## src/rtl/bus_decoder_n.sv

```systemverilog
//------------------------------------------------------------------------------
// Module   : bus_decoder_n
// Brief    : Single-master, N-slave tag-decoded bus sequencer with timeout/error.
// Revision : 1.0
//------------------------------------------------------------------------------
`default_nettype none

module bus_decoder_n #(
    parameter int                          NSLAVES  = 4,
    parameter int                          DATA_W   = 32,
    parameter int                          TAG_HI   = 31,
    parameter int                          TAG_LO   = 20,
    parameter int                          TAG_W    = TAG_HI - TAG_LO + 1,
    parameter logic [NSLAVES*TAG_W-1:0]    TAGS     = {12'h300, 12'h200, 12'h100, 12'h000},
    parameter int                          TIMEOUT  = 255,
    parameter logic [DATA_W-1:0]           ERR_DATA = 32'hDEADBEEF
) (
    input  logic                   clk,
    input  logic                   rst_n,
    input  logic [31:0]            m_addr,
    input  logic [DATA_W-1:0]      m_wdata,
    input  logic [DATA_W/8-1:0]    m_lane,
    input  logic                   m_wr,
    input  logic                   m_valid,
    output logic [DATA_W-1:0]      m_rdata,
    output logic                   m_ready,
    output logic [NSLAVES-1:0]     s_sel,
    output logic [31:0]            s_addr,
    output logic [DATA_W-1:0]      s_wdata,
    output logic [DATA_W/8-1:0]    s_lane,
    output logic                   s_wr,
    input  logic [NSLAVES*DATA_W-1:0] s_rdata,
    input  logic [NSLAVES-1:0]     s_ready,
    output logic                   err,
    output logic [31:0]            err_addr
);

    // Counter only needs to reach TIMEOUT-1: the terminal ACCESS cycle is the one it equals that.
    localparam int              CNT_W      = (TIMEOUT > 1) ? $clog2(TIMEOUT) : 1;
    localparam logic [CNT_W-1:0] c_CNT_LAST = CNT_W'((TIMEOUT == 0) ? 0 : TIMEOUT - 1);

    typedef enum logic [1:0] {
        ST_IDLE   = 2'd0,
        ST_ACCESS = 2'd1,
        ST_RESP   = 2'd2
    } state_t;

    state_t                 r_state;
    logic [CNT_W-1:0]       r_cnt;
    logic [DATA_W-1:0]      r_rdata;
    logic                   r_m_ready;
    logic [NSLAVES-1:0]     r_sel;
    logic [31:0]            r_addr;
    logic [DATA_W-1:0]      r_wdata;
    logic [DATA_W/8-1:0]    r_lane;
    logic                   r_wr;
    logic                   r_err;
    logic [31:0]            r_err_addr;

    logic [TAG_W-1:0]       w_tag;
    logic [NSLAVES-1:0]     w_hit_oh;
    logic                   w_sel_rdy;
    logic [DATA_W-1:0]      w_sel_rdata;

    always_comb begin
        w_tag       = m_addr[TAG_HI:TAG_LO];
        w_hit_oh    = '0;
        w_sel_rdata = '0;
        // Scan downward so the lowest matching index is the final assignment.
        for (int i = NSLAVES - 1; i >= 0; i--) begin
            if (w_tag == TAGS[i*TAG_W +: TAG_W]) begin
                w_hit_oh = NSLAVES'(1) << i;
            end
        end
        for (int i = 0; i < NSLAVES; i++) begin
            if (r_sel[i]) begin
                w_sel_rdata = w_sel_rdata | s_rdata[i*DATA_W +: DATA_W];
            end
        end
        w_sel_rdy = |(s_ready & r_sel);
    end

    always_ff @(posedge clk) begin
        if (!rst_n) begin
            r_state    <= ST_IDLE;
            r_cnt      <= '0;
            r_rdata    <= '0;
            r_m_ready  <= 1'b0;
            r_sel      <= '0;
            r_addr     <= '0;
            r_wdata    <= '0;
            r_lane     <= '0;
            r_wr       <= 1'b0;
            r_err      <= 1'b0;
            r_err_addr <= '0;
        end else begin
            r_err <= 1'b0;
            case (r_state)
                ST_IDLE: begin
                    r_m_ready <= 1'b0;
                    if (m_valid) begin
                        r_addr  <= m_addr;
                        r_wdata <= m_wdata;
                        r_lane  <= m_lane;
                        r_wr    <= m_wr;
                        if (|w_hit_oh) begin
                            r_sel   <= w_hit_oh;
                            r_cnt   <= '0;
                            r_state <= ST_ACCESS;
                        end else begin
                            if (!m_wr) begin
                                r_rdata <= ERR_DATA;
                            end
                            r_m_ready  <= 1'b1;
                            r_err      <= 1'b1;
                            r_err_addr <= m_addr;
                            r_state    <= ST_RESP;
                        end
                    end
                end
                ST_ACCESS: begin
                    if (w_sel_rdy) begin
                        r_sel <= '0;
                        if (!r_wr) begin
                            r_rdata <= w_sel_rdata;
                        end
                        r_m_ready <= 1'b1;
                        r_state   <= ST_RESP;
                    end else if ((TIMEOUT != 0) && (r_cnt == c_CNT_LAST)) begin
                        r_sel <= '0;
                        if (!r_wr) begin
                            r_rdata <= ERR_DATA;
                        end
                        r_m_ready  <= 1'b1;
                        r_err      <= 1'b1;
                        r_err_addr <= r_addr;
                        r_state    <= ST_RESP;
                    end else begin
                        r_cnt <= r_cnt + CNT_W'(1);
                    end
                end
                ST_RESP: begin
                    r_m_ready <= m_valid;
                    if (!m_valid) begin
                        r_state <= ST_IDLE;
                    end
                end
                default: begin
                    r_state <= ST_IDLE;
                end
            endcase
        end
    end

    assign m_rdata  = r_rdata;
    assign m_ready  = r_m_ready;
    assign s_sel    = r_sel;
    assign s_addr   = r_addr;
    assign s_wdata  = r_wdata;
    assign s_lane   = r_lane;
    assign s_wr     = r_wr;
    assign err      = r_err;
    assign err_addr = r_err_addr;

endmodule

`default_nettype wire
```

## config.mk

```make
export PLATFORM = ihp-sg13g2
export DESIGN_NAME = bus_decoder_n
export DESIGN_NICKNAME = d
export VERILOG_FILES = /design/src/rtl/bus_decoder_n.sv
export SDC_FILE = /design/constraint.sdc
export NUM_CORES = 1
export LEC_CHECK = 0
export ABC_AREA = 1
export BUFFER_PORTS_ARGS = -buffer_cell sg13g2_buf_2
export CAP_MARGIN = 20
export CORE_ASPECT_RATIO = 0.8
export CORE_UTILIZATION = 45
export CTS_CLUSTER_DIAMETER = 30
export DETAILED_ROUTE_END_ITERATION = 8
export HOLD_SLACK_MARGIN = 0.12
export PLACE_DENSITY = 0.76
export REMOVE_ABC_BUFFERS = 1
export SYNTH_ARGS = -nofsm -noshare
export SYNTH_HDL_FRONTEND = slang
export SYNTH_SLANG_ARGS = --single-unit
```

## constraint.sdc

```tcl
create_clock -name clk -period 1.19 [get_ports clk]
set_clock_uncertainty 0.05 [all_clocks]
set_input_delay 0.119 -clock clk [delete_from_list [all_inputs] [get_ports clk]]
set_output_delay 0.119 -clock clk [all_outputs]
set_load 0.01 [all_outputs]
```

Word level (Yosys, flattened, before mapping):

Cells that the tools add are included.

* flip-flop bits (word level): 149
* latch bits: 0
* memory bits (writable): 0
* bits in read-only memories: 0
* bits of input ports: 204
* output and inout bits: 139
* word-level logic and storage cells: 91
* memories kept: 0

* add/sub/neg operators: 1
* $mul: 0
* divide/modulo/power cells: 0
* magnitude comparators: 0
* equality and inequality tests: 17
* shift operators: 0
* muxes and demuxes: 45
* bitwise operators: 4
* reduce and logical (&&, ||, !) cells: 13

Operators by type and width (count)
* $mux W32: 15
* $pmux W32 S2: 2
* $or A32 B32 Y32: 3
* $mux W4: 8
* $mux W8: 4
* $eq A12 B10 Y1 const B: 2
* $ne A2 B2 Y1 const B: 8
* $pmux W8 S2: 1
* $eq A12 B9 Y1 const B: 1
* $logic_not A12 Y1: 1
* $mux W2: 5
* $reduce_and A5 Y1: 2
* $ne A3 B3 Y1 const B: 3
* $add A8 B1 Y8 const B: 1
* $eq A8 B8 Y1 const B: 1
* $pmux W4 S2: 1
* $reduce_or A4 Y1: 2
* $reduce_and A7 Y1: 1
* $mux W1: 6
* $pmux W2 S3: 1
* $and A4 B4 Y4: 1
* $reduce_and A2 Y1: 2
* $reduce_and A4 Y1: 1
* $pmux W1 S3: 1
* 7 further kinds: 7

Longest topological paths before layout:

Gate-level depths: netlist of the first run.

* word-level depth: 10
* mapped depth: 13
* depth with buffers taken out: 11

Least setup slack after synthesis of the first run:

Ideal clock, no wire load.

* path kind: reg2reg
* start: register r_sel[0], in the netlist s_sel[0]
* end: register r_rdata[8], in the netlist m_rdata[8]
* setup time: 118 ps
* arrival: 1023 ps
* data required time: 1022 ps
* setup slack: -1 ps
* cell stages (with the launch flop): 13
* buffers on the path: 3
* period minus slack after synthesis: 1191 ps
* path through: dfrbpq_1 buf_16 nand2_2 nand2_2 nor2_2 nand3_1 nand2_2 nor2_2 buf_16 buf_16 nand3_1 nand2_2 nor2_2

* word-level cells in the longest chain between the ends: 10
* elaborated cells on any way between the ends: 15
* classes of those cells: 2 x eq/ne; 7 x mux; 4 x bitwise; 2 x reduce/logical

RTL lines
* start: declaration: RTL line 52 `logic [NSLAVES-1:0] r_sel;`
* start signal: assignment: RTL line 107 `r_sel <= w_hit_oh;`
* $mux W32: RTL line 76 `if (r_sel[i]) begin`
* $or A32 B32 Y32: RTL line 77 `w_sel_rdata = w_sel_rdata | s_rdata[i*DATA_W +: DATA_W];`
* $mux W32: RTL line 76
* $or A32 B32 Y32: RTL line 77
* $mux W32: RTL line 76
* $or A32 B32 Y32: RTL line 77
* $mux W32: RTL line 76
* $mux W32: RTL line 124 `if (!r_wr) begin`
* $mux W32: RTL line 122 `if (w_sel_rdy) begin`
* $pmux W32 S2: RTL line 98 `case (r_state)`
* end signal: assignment: RTL line 125 `r_rdata <= w_sel_rdata;`
* end: declaration: RTL line 50 `logic [DATA_W-1:0] r_rdata;`

Parallel ways exist; a longest one is shown, timed or not. The select of a mux whose other input is x is not followed.
A chain may end at the register's enable or synchronous reset.

Worst setup path in the final report of the first run:

* start: register r_cnt[0]
* end: register r_err_addr[1], in the netlist err_addr[1]

* word-level cells in the longest chain between the ends: 3

RTL lines
* start: declaration: RTL line 49 `logic [CNT_W-1:0] r_cnt;`
* start signal: assignment: RTL line 139 `r_cnt <= r_cnt + CNT_W'(1);`
* $eq A8 B8 Y1: RTL line 129 `end else if ((TIMEOUT != 0) && (r_cnt == c_CNT_LAST)) begin`
* $ne A2 B2 Y1 (no line)
* $reduce_and A5 Y1 (no line)
* end signal: assignment: RTL line 116 `r_err_addr <= m_addr;`
* end signal: assignment: RTL line 136 `r_err_addr <= r_addr;`
* end: declaration: RTL line 58 `logic [31:0] r_err_addr;`

Every way passes these cells.

==> results of run 1 <==
## layer usage
metal | vias up | wire [µm] | share of wire (%) | global-route usage [%]
Metal5 | - | 34 | 0.064 | 0
Metal3 | 610 | 22100 | 42 | 20.8
Metal2 | 4972 | 26600 | 50 | 35.0
Metal1 | 5084 | - | - | -
Metal4 | 6 | 4110 | 7.8 | 1.74
## placed cells by master (no fill, tap or decap), drive strengths merged
master	Yosys	routed
xnor2	1	1
nand3	41	41
inv	150	161
nor3	30	30
o21ai	178	178
nor2	84	84
tiehi	1	149
or2	1	1
nand2	140	140
nand4	4	4
a21oi	182	182
buf	77	623
dfrbpq	149	149
dlygate4sd3	0	152
nor2b	3	3
## metrics by stage
stage / hold WS, ps / setup TNS [ps] / std cells
final: 138 / -4490 / 1898
after detailed placement: 229 / -8280 / 1660
after floorplan: 151 / -237670 / 1112
after global placement: 225 / -1620 / 1657
after CTS: 121 / -2610 / 1889
after global routing: 137 / -10830 / 1898
## cell families after synthesis
kind of cell / Yosys count / synth area share [%]
compound gates: 360 / 22.5
simple gates: 303 / 17.4
buf+inv: 227 / 12.1
flops: 149 / 47.8
xor+xnor: 1 / 0.0951
other cells: 1 / 0.0475
## worst max-delay path, cell delays in order, from the launching register on
cell	delay, ps
dfrbpq_2	180
inv_2	30
nand2_2	40
nor2_2	70
buf_1	90
nand4_1	140
buf_2	120
nand2_2	90
buf_8	120
buf_2	100
buf_8	80
o21ai_1	50
a21oi_1	80
## report_power, final
group	switching, µW	internal (µW)
logic	1040	1170
registers	175	7260
clock network	1820	4010
total	3030	12400
## cell type report
| class | instances | share of cell area, % |
|---|---|---|
| clock buffer | 49 | 5.82 |
| multi-input combinational | 664 | 24.1 |
| tie | 149 | 4.18 |
| sequential | 149 | 28.3 |
| clock inverter | 11 | 0.232 |
| inverter | 150 | 3.26 |
| timing repair buffer | 726 | 34.1 |
## worst min path at each step
stage	from	end	slack, ps	cells past startpoint
after global placement	s_wdata[27]$_SDFFE_PN0P_	s_wdata[27]$_SDFFE_PN0P_	220	2
after global routing	s_rdata[8]	m_rdata[8]$_SDFFE_PN0P_	140	7
after CTS	s_rdata[103]	m_rdata[7]$_SDFFE_PN0P_	120	7
after floorplan	rst_n	m_rdata[0]$_SDFFE_PN0P_	150	2
final	s_rdata[6]	m_rdata[6]$_SDFFE_PN0P_	140	7
after detailed placement	s_wdata[11]$_SDFFE_PN0P_	s_wdata[11]$_SDFFE_PN0P_	230	2
## sequential cells by signal, indices dropped and copies added (netlist names)
signal and flops:
m_ready 1, r_state 2, s_sel 4, err_addr 32
s_wr 1, err 1, m_rdata 32, s_lane 4
r_cnt 8, s_addr 32, s_wdata 32
## timing repair
item                                    4_1_cts  5_1_grt
endpoints found under the setup margin      102      115
pin swaps                                    19       32
hold buffers                                152        0
resized for setup                            69       69
hold endpoints to repair                    138        0
setup buffers                                23       15
==> flow_metrics.tcl, run 1 <==
set metrics [dict create \
    synth.avg_cell_area_um2 14.7 \
    post-route-min-period_ps 1350 \
    drc 0 \
    worst_ep_required_time_ps 1390 \
    antenna_found_initial 0 \
    violations "max-fanout violations, negative setup slack" \
    fillers 1238 \
    crit_start "r_cnt[0]$_SDFFE_PN0P_" \
    synth_top_area_cell "dfrbpq_1" \
    slew_violations 0 \
    clock_latency_ps 370 \
    status "complete, but fails checks" \
    grt_usage_pct 13.9 \
    cts_sinks 149 \
    grt_overflow 0 \
    yosysSeqAreaShare_pct 47.8 \
    ios 343 \
    root_buffer "buf_8" \
    stdcell_area_um2 25900 \
    finalCritPeriodShare_pct 113 \
    r2r_slack_ps -160 \
    critPathKind "flop to flop" \
    syn_inst 1041 \
    slew_headroom_pct 90.3 \
    synth_cell_types 24 \
    rows 43 \
    start_util_pct 45.7 \
    setup_viol_count_final 68 \
    ys.flop_type "dfrbpq_1" \
    arrival_ps 1550 \
    die_w_um 241 \
    path_clk_slew_ps 30 \
    grt_pass1_vias 10400 \
    cts_buffers 49 \
    critPathCaptureType "flop" \
    core_um2 33400 \
    syn_area_um2 15300 \
    leakage_uw 0.764 \
    die_h_um 200 \
    worst_slack_ps -159 \
    first_pass_iters 5 \
    grt_pass1_wl_mm 76.7 \
    taps 0 \
    routed_via_density 5.62 \
    yosysWarnings 1 \
    rsz0062_at_grt "true" \
    final_hold_viol_count 0 \
    crit_path_max_fanout 6 \
    vdd.ir_drop.worst_uv 13100 \
    cap_violations 0 \
    grt_max_degree 17 \
    multi_input_area_um2 6240 \
    via_count 10700 \
    drive_gt1_share_pct 35.0 \
    ant_nets 0 \
    power.density_nw_per_um2 598 \
    post-place-ws_ps -233 \
    place_congestion 0.594 \
    ctsLongestPathBuffers 3 \
    drtIter0Drc 694 \
    r2r_end "err_addr[1]$_SDFFE_PN0P_" \
    antenna_cells 0 \
    synth_top_area_share_pct 47.8 \
    synthTopCellsByArea "dfrbpq_1 (48%), o21ai_1 (11%), a21oi_1 (9.0%)" \
    drv_fanout 1 \
    cts-htree-levels 5 \
    r2r_cells 12 \
    yosys-top-cells-count "o21ai_1 (178), a21oi_1 (151), dfrbpq_1 (149)" \
    nets 2093 \
    wl_per_cell_um 27.8 \
    synth.most_common_cell "o21ai_1" \
    dp_hpwl_mm 34.5 \
    cts_tree "done" \
    worst_pin_slew_ps 243 \
    crit_end "err_addr[1]$_SDFFE_PN0P_" \
    fin_util_pct 77.4 \
    drt-total-wl_mm 52.8 \
    dpl_cell_area_um2 20600 \
    hold_class "input pin to flop" \
    io_buffers 342 \
    r2r_start "r_cnt[0]$_SDFFE_PN0P_" \
    die-area_um2 48100 \
    startpoint_type "flop" \
    area_growth_pct 69.4 \
    fmax_mhz 741 \
    ys_seq_elements 149 \
    regArea_um2 7310 \
    total_power_uw 15500 \
]
No activity file was read; power rests on OpenSTA's default activity.
==> inputs of run 2 (changes only) <==
--- a/config.mk
+++ b/config.mk
@@ -5,7 +5,6 @@
 export SDC_FILE = /design/constraint.sdc
 export NUM_CORES = 1
 export LEC_CHECK = 0
-export ABC_AREA = 1
 export BUFFER_PORTS_ARGS = -buffer_cell sg13g2_buf_2
 export CAP_MARGIN = 20
 export CORE_ASPECT_RATIO = 0.8
@@ -13,7 +12,7 @@
 export CTS_CLUSTER_DIAMETER = 30
 export DETAILED_ROUTE_END_ITERATION = 8
 export HOLD_SLACK_MARGIN = 0.12
-export PLACE_DENSITY = 0.76
+export PLACE_DENSITY = 0.77
 export REMOVE_ABC_BUFFERS = 1
 export SYNTH_ARGS = -nofsm -noshare
 export SYNTH_HDL_FRONTEND = slang
==> run 2 against run 1 <==
Net effect: the run still ends with max-fanout violations, negative setup slack unresolved; worst hold slack worse by 14 ps; non-clock buffer count is 75 lower; highest routed layer unchanged; worst setup slack worse by 82 ps; synthesized cell count is 18% lower; wire length is 9.6% lower.
==> flow_metrics.tcl, run 2 <==
set metrics [dict create \
    status "complete, but fails checks" \
    violations "max-fanout violations, negative setup slack" \
    cts-htree-levels 5 \
    critPathKind "flop to flop" \
    fin_util_pct 74.9 \
    r2r_cells 8 \
    synth_cell_types 28 \
    dpl_cell_area_um2 19600 \
    ys_seq_elements 149 \
    rows 42 \
    r2r_slack_ps -240 \
    dp_hpwl_mm 31.2 \
    io_buffers 342 \
    drt-total-wl_mm 47.7 \
    taps 0 \
    synth.avg_cell_area_um2 17.0 \
    yosys-top-cells-count "dfrbpq_1 (149), a21oi_1 (114), nand2_1 (77)" \
    synth_comb_area_leader "simple AND/OR/NAND/NOR gates" \
    drtIter0Drc 750 \
    holdWs_ps 124 \
    arrival_ps 1600 \
    crit_end "err_addr[3]$_SDFFE_PN0P_" \
    r2r_end "err_addr[3]$_SDFFE_PN0P_" \
    synthTopCellsByArea "dfrbpq_1 (50%), mux2_1 (8.5%), a21oi_1 (7.1%)" \
    cts_sinks 149 \
    crit_slowest_cell "dfrbpq_1" \
    antenna_cells 0 \
    mostFrequentLayoutCells "buf_2 (369), tiehi (149), dfrbpq_1 (146)" \
    grt_usage_pct 13.2 \
    cp.depth 8 \
    synth_top_area_cell "dfrbpq_1" \
    metal4_length_mm 3.81 \
    leakage_uw 0.746 \
    setup_viol_count_final 78 \
    yosysWarnings 1 \
    nets 1829 \
    wl_metal3_mm 18.0 \
    fillers 1260 \
    regArea_um2 7300 \
    yosysSeqAreaShare_pct 50.3 \
    r2r_start "r_cnt[3]$_SDFFE_PN0P_" \
    wl_metal2_mm 25.9 \
    syn_inst 852 \
    die_w_um 236 \
    crit_family "simple AND/OR/NAND/NOR gates" \
    crit_buf_inv 3 \
    drive_gt1_share_pct 32.0 \
    crit_start "r_cnt[3]$_SDFFE_PN0P_" \
    synthXorXnorAreaFrac_pct 0 \
    post-route-min-period_ps 1430 \
    root_buffer "buf_8" \
    crit_path_max_fanout 7 \
    startpoint_type "flop" \
    multi_input_area_um2 6500 \
    ys.flop_type "dfrbpq_1" \
    first_pass_iters 5 \
    synth.most_common_cell "dfrbpq_1" \
    routed_via_density 5.72 \
    post-place-ws_ps -267 \
    crit_path_max_incr_delay_ps 180 \
    clock_latency_ps 370 \
    ant_nets 0 \
    worst_ep_required_time_ps 1360 \
    grt_pass1_wl_mm 70.0 \
    slew_violations 0 \
    grt_max_degree 17 \
    fmax_mhz 699 \
    place_congestion 0.560 \
    path_cells "nand4_1 > nor4_2 > buf_2 > a22oi_1 > buf_8 > buf_8 > nor2b_2 > nor3_2" \
    via_count 9345 \
    stdcell_area_um2 23800 \
    die_h_um 196 \
    ios 343 \
    core_um2 31800 \
    vdd.ir_drop.worst_uv 13700 \
    cap_violations 0 \
    wl_per_cell_um 29.2 \
    syn_area_um2 14500 \
    crit_path_frequent_cell "buf_8" \
    synth_top_area_share_pct 50.3 \
    synthMuxAreaShare_pct 8.51 \
    die-area_um2 46100 \
    cts_tree "done" \
    final_hold_viol_count 0 \
    synth-compound-area-share_pct 13.1 \
    critPathCaptureType "flop" \
    finalCritPeriodShare_pct 120 \
    power.density_nw_per_um2 620 \
    worst_slack_ps -241 \
    rsz0062_at_grt "true" \
    drv_fanout 1 \
    drc 0 \
    path_clk_slew_ps 30 \
    area_growth_pct 64.2 \
    antenna_found_initial 0 \
    hold_class "input pin to flop" \
    yosys.area_share.simple_pct 22.3 \
    worst_pin_slew_ps 238 \
    cts_buffers 49 \
    ctsLongestPathBuffers 3 \
    grt_pass1_vias 9280 \
    worstHoldPathCells 5 \
    start_util_pct 45.6 \
    slew_headroom_pct 90.5 \
    final_common_cell "buf_2" \
    grt_overflow 0 \
]
-- run 2: cell count changes after synthesis, moves of 23 or more --
cell / previous run / this run
nor2b_1: 2 / 33
nor2_2: 45 / 0
nand2_1: 100 / 77
nor3_2: 0 / 23
mux2_1: 0 / 68
nand2b_1: 0 / 71
and2_1: 0 / 74
nand3_1: 41 / 6
nand2_2: 40 / 1
a21oi_1: 151 / 114
a21oi_2: 31 / 1
o21ai_1: 178 / 11
inv_1: 143 / 9
a22oi_1: 0 / 67
-- run 2: cells by family after synthesis --
kind of cell,after synthesis
AOI/OAI and AO/OA,195
buffers and inverters,86
DFF,149
muxes,68
other,1
and+or+nand+nor,353
-- run 2: power by group --
| group | internal, µW | total (µW) | switching [µW] |
|---|---|---|---|
| Sequential | 7110 | 7220 | 117 |
| Combinational | 941 | 1640 | 700 |
| Clock | 4010 | 5890 | 1880 |
| Total | 12100 | 14800 | 2700 |
-- run 2: cell type report --
class,count,area share [%]
Inverter,9,0.206
Clock buffer,49,6.32
Tie cell,149,4.54
Clock inverter,11,0.251
Sequential cell,149,30.7
Timing Repair Buffer,651,30.7
Multi-Input combinational cell,616,27.3
-- run 2: repair_timing --
action	CTS	global route
hold buffers	140	0
setup buffers	4	5
gates resized for setup	42	24
setup endpoints to repair	90	84
endpoints found under the hold margin	137	0
pin swaps	26	11
-- run 2: stage by stage --
stage	setup TNS, ps	instances	total power (µW)
after global routing	-18040	1634	15200
after CTS	-6790	1631	14600
after floorplan	-262280	923	7850
after global placement	-14430	1426	8450
final	-11480	1634	14800
after detailed placement	-16190	1428	8490
-- run 2: worst min-delay path by stage --
stage                 from                  endpoint  slack, ps
3_5_place_dp   m_wdata[12]  s_wdata[12]$_SDFFE_PN0P_        240
6_report       s_rdata[40]   m_rdata[8]$_SDFFE_PN0P_        120
4_1_cts        s_rdata[55]  m_rdata[23]$_SDFFE_PN0P_        120
2_1_floorplan        rst_n     r_cnt[1]$_SDFFE_PN0P_        150
5_1_grt        s_rdata[97]   m_rdata[1]$_SDFFE_PN0P_        130
3_3_place_gp   m_wdata[18]  s_wdata[18]$_SDFFE_PN0P_        240
-- run 2: per-layer routing --
metal / vias up / share of wire [%] / GRT usage (%)
Metal1: 4468 / - / -
Metal4: 5 / 8.0 / 1.42
Metal3: 518 / 38 / 18.1
Metal2: 4354 / 54 / 35.2
Metal5: - / 0.025 / 0
-- run 2: worst min-delay path: cells and delay by family --
kind | cells | cell delay [ps]
AND/OR/NAND/NOR | 1 | 70
multiplexers | 1 | 100
buffers and inverters | 1 | 60
AO/OA/AOI/OAI | 2 | 150
==> inputs of run 3 (changes only) <==
--- a/config.mk
+++ b/config.mk
@@ -12,7 +12,7 @@
 export CTS_CLUSTER_DIAMETER = 30
 export DETAILED_ROUTE_END_ITERATION = 8
 export HOLD_SLACK_MARGIN = 0.12
-export PLACE_DENSITY = 0.77
+export PLACE_DENSITY = 0.74
 export REMOVE_ABC_BUFFERS = 1
 export SYNTH_ARGS = -nofsm -noshare
 export SYNTH_HDL_FRONTEND = slang
==> constraint.sdc (replaced) <==
create_clock -name clk -period 1.6 [get_ports clk]
set_clock_uncertainty 0.05 [all_clocks]
set_input_delay 0.16 -clock clk [delete_from_list [all_inputs] [get_ports clk]]
set_output_delay 0.16 -clock clk [all_outputs]
set_load 0.01 [all_outputs]
==> run 3 against run 2 <==
Net effect: the run ends with max-fanout violations unresolved; sequential share of layout area grew 3.0 points; die area unchanged; non-clock buffer count down 109; global-route usage shrank 1.9 points; critical path depth is 1 higher; worst hold slack gained 17 ps; core utilization is 6.8 points lower; total power decreased by 28%; combinational power is 40% lower; design area down 9.1%.
==> flow_metrics.tcl, run 3 (synthesized netlist as in run 2, its figures left out) <==
set metrics [dict create \
    root_buffer "buf_8" \
    metal4_usage_pct 0.391 \
    antenna_found_initial 0 \
    grt_usage_pct 11.3 \
    vdd.ir_drop.worst_uv 7750 \
    die_w_um 236 \
    grt_pass1_vias 8545 \
    final.setup.tns_ps 0 \
    antenna_cells 0 \
    place_inst 1384 \
    cts_buffers 49 \
    setup_viol_count_final 0 \
    grt_use_metal2_pct 29.7 \
    finalCritPeriodShare_pct 94.7 \
    post-route-min-period_ps 1510 \
    crit_path_max_fanout 8 \
    critPathCaptureType "flop" \
    path_clk_slew_ps 30 \
    worst_pin_slew_ps 261 \
    ios 343 \
    cts_tree "done" \
    taps 0 \
    cap_violations 0 \
    startpoint_type "input pin" \
    final_hold_viol_count 0 \
    status "complete, but fails checks" \
    fillers 1513 \
    rsz0062_at_grt "false" \
    slew_headroom_pct 89.6 \
    grt_max_degree 17 \
    power.density_nw_per_um2 493 \
    fmax_mhz 660 \
    r2r_end "err_addr[2]$_SDFFE_PN0P_" \
    hold_class "input pin to flop" \
    r2r_start "r_cnt[5]$_SDFFE_PN0P_" \
    core_um2 31800 \
    slew_violations 0 \
    drc 0 \
    io_buffers 342 \
    clock_latency_ps 370 \
    dp_hpwl_mm 31.1 \
    total_power_uw 10700 \
    via_count 8320 \
    routed_via_density 5.46 \
    grt_pass1_wl_mm 60.7 \
    start_util_pct 45.6 \
    mostFrequentLayoutCells "buf_2 (352), dfrbpq_1 (149), tiehi (149)" \
    ctsLongestPathBuffers 3 \
    cts_sinks 149 \
    crit_end "err_addr[24]$_SDFFE_PN0P_" \
    leakage_uw 0.799 \
    drt-total-wl_mm 40.7 \
    grt_overflow 0 \
    holdWs_ps 141 \
    r2r_slack_ps 110 \
    die-area_um2 46100 \
    crit_start "m_addr[31]" \
    fin_cells 1525 \
    r2r_cells 8 \
    final_common_cell "buf_2" \
    worst_ep_required_time_ps 1790 \
    drive_gt1_share_pct 28.5 \
    die_h_um 196 \
    nets 1720 \
    ant_nets 0 \
    critPathKind "input pin to flop" \
    first_pass_iters 5 \
    violations "max-fanout violations" \
    place_congestion 0.566 \
    wl_per_cell_um 26.7 \
    rows 42 \
    cts-htree-levels 5 \
    drv_fanout 1 \
    area_growth_pct 49.3 \
    drtIter0Drc 428 \
    arrival_ps 1710 \
    grtUsagemetal3_pct 16.4 \
    grt.busiest_layer "Metal2" \
]
## run 3: cell types whose count changed in the layout (fill, tap and decap cells not counted), sizes merged
cell and delta:
dlygate4sd3 -65, buf -44
## run 3: layout make-up
cell class | count | area (µm²) | share of cell area (%)
tie cells | 149 | 1080 | 4.99
multi-input cells | 616 | 6370 | 29.4
clock inverters | 11 | 59.9 | 0.276
clock buffers | 49 | 1500 | 6.95
flip-flops and latches | 149 | 7300 | 33.7
repair buffers | 542 | 5290 | 24.4
inverters | 9 | 49.0 | 0.226
## run 3: what timing repair did
item	CTS	global route
setup buffers	0	6
gates resized for setup	0	3
endpoints found under the hold margin	111	0
setup endpoints to repair	0	28
hold buffers	75	0
## run 3: worst max-delay path, cell delays in order
cell and delay, ps:
dlygate4sd3_1 360, buf_2 100, nor4_2 220, nand3_1 160, a22oi_1 140, buf_1 170, buf_1 190, nor2b_1 160
nor3_2 50
## run 3: report_power, final
| part | switching, µW | internal (µW) |
|---|---|---|
| sequential | 80.3 | 5290 |
| clock | 1350 | 2980 |
| combinational | 451 | 536 |
| total | 1880 | 8800 |
## run 3: metal layers
| metal | share of wire, % | wire length, µm |
|---|---|---|
| Metal2 | 57 | 23000 |
| Metal3 | 40 | 16100 |
| Metal4 | 3.9 | 1580 |
| Metal5 | 0 | 0 |
## run 3: metrics by stage
stage / setup slack [ps] / util, % / instance area [µm²]
final: 85.2 / 68.1 / 21700
after global routing: 5.66 / 68.1 / 21700
after CTS: 42.3 / 67.9 / 21600
after detailed placement: 82.2 / 59.1 / 18800
after global placement: 147 / 59.1 / 18800
after floorplan: -2640 / - / 14800
## run 3: how the worst min path moves through the flow
stage | from | end | slack (ps) | depth (start not counted)
6_report | s_rdata[72] | m_rdata[8]$_SDFFE_PN0P_ | 140 | 5
5_1_grt | s_rdata[113] | m_rdata[17]$_SDFFE_PN0P_ | 130 | 5
4_1_cts | s_rdata[72] | m_rdata[8]$_SDFFE_PN0P_ | 120 | 5
3_5_place_dp | s_lane[0]$_SDFFE_PN0P_ | s_lane[0]$_SDFFE_PN0P_ | 240 | 2
3_3_place_gp | s_wdata[14]$_SDFFE_PN0P_ | s_wdata[14]$_SDFFE_PN0P_ | 240 | 2
2_1_floorplan | rst_n | r_cnt[1]$_SDFFE_PN0P_ | 200 | 2
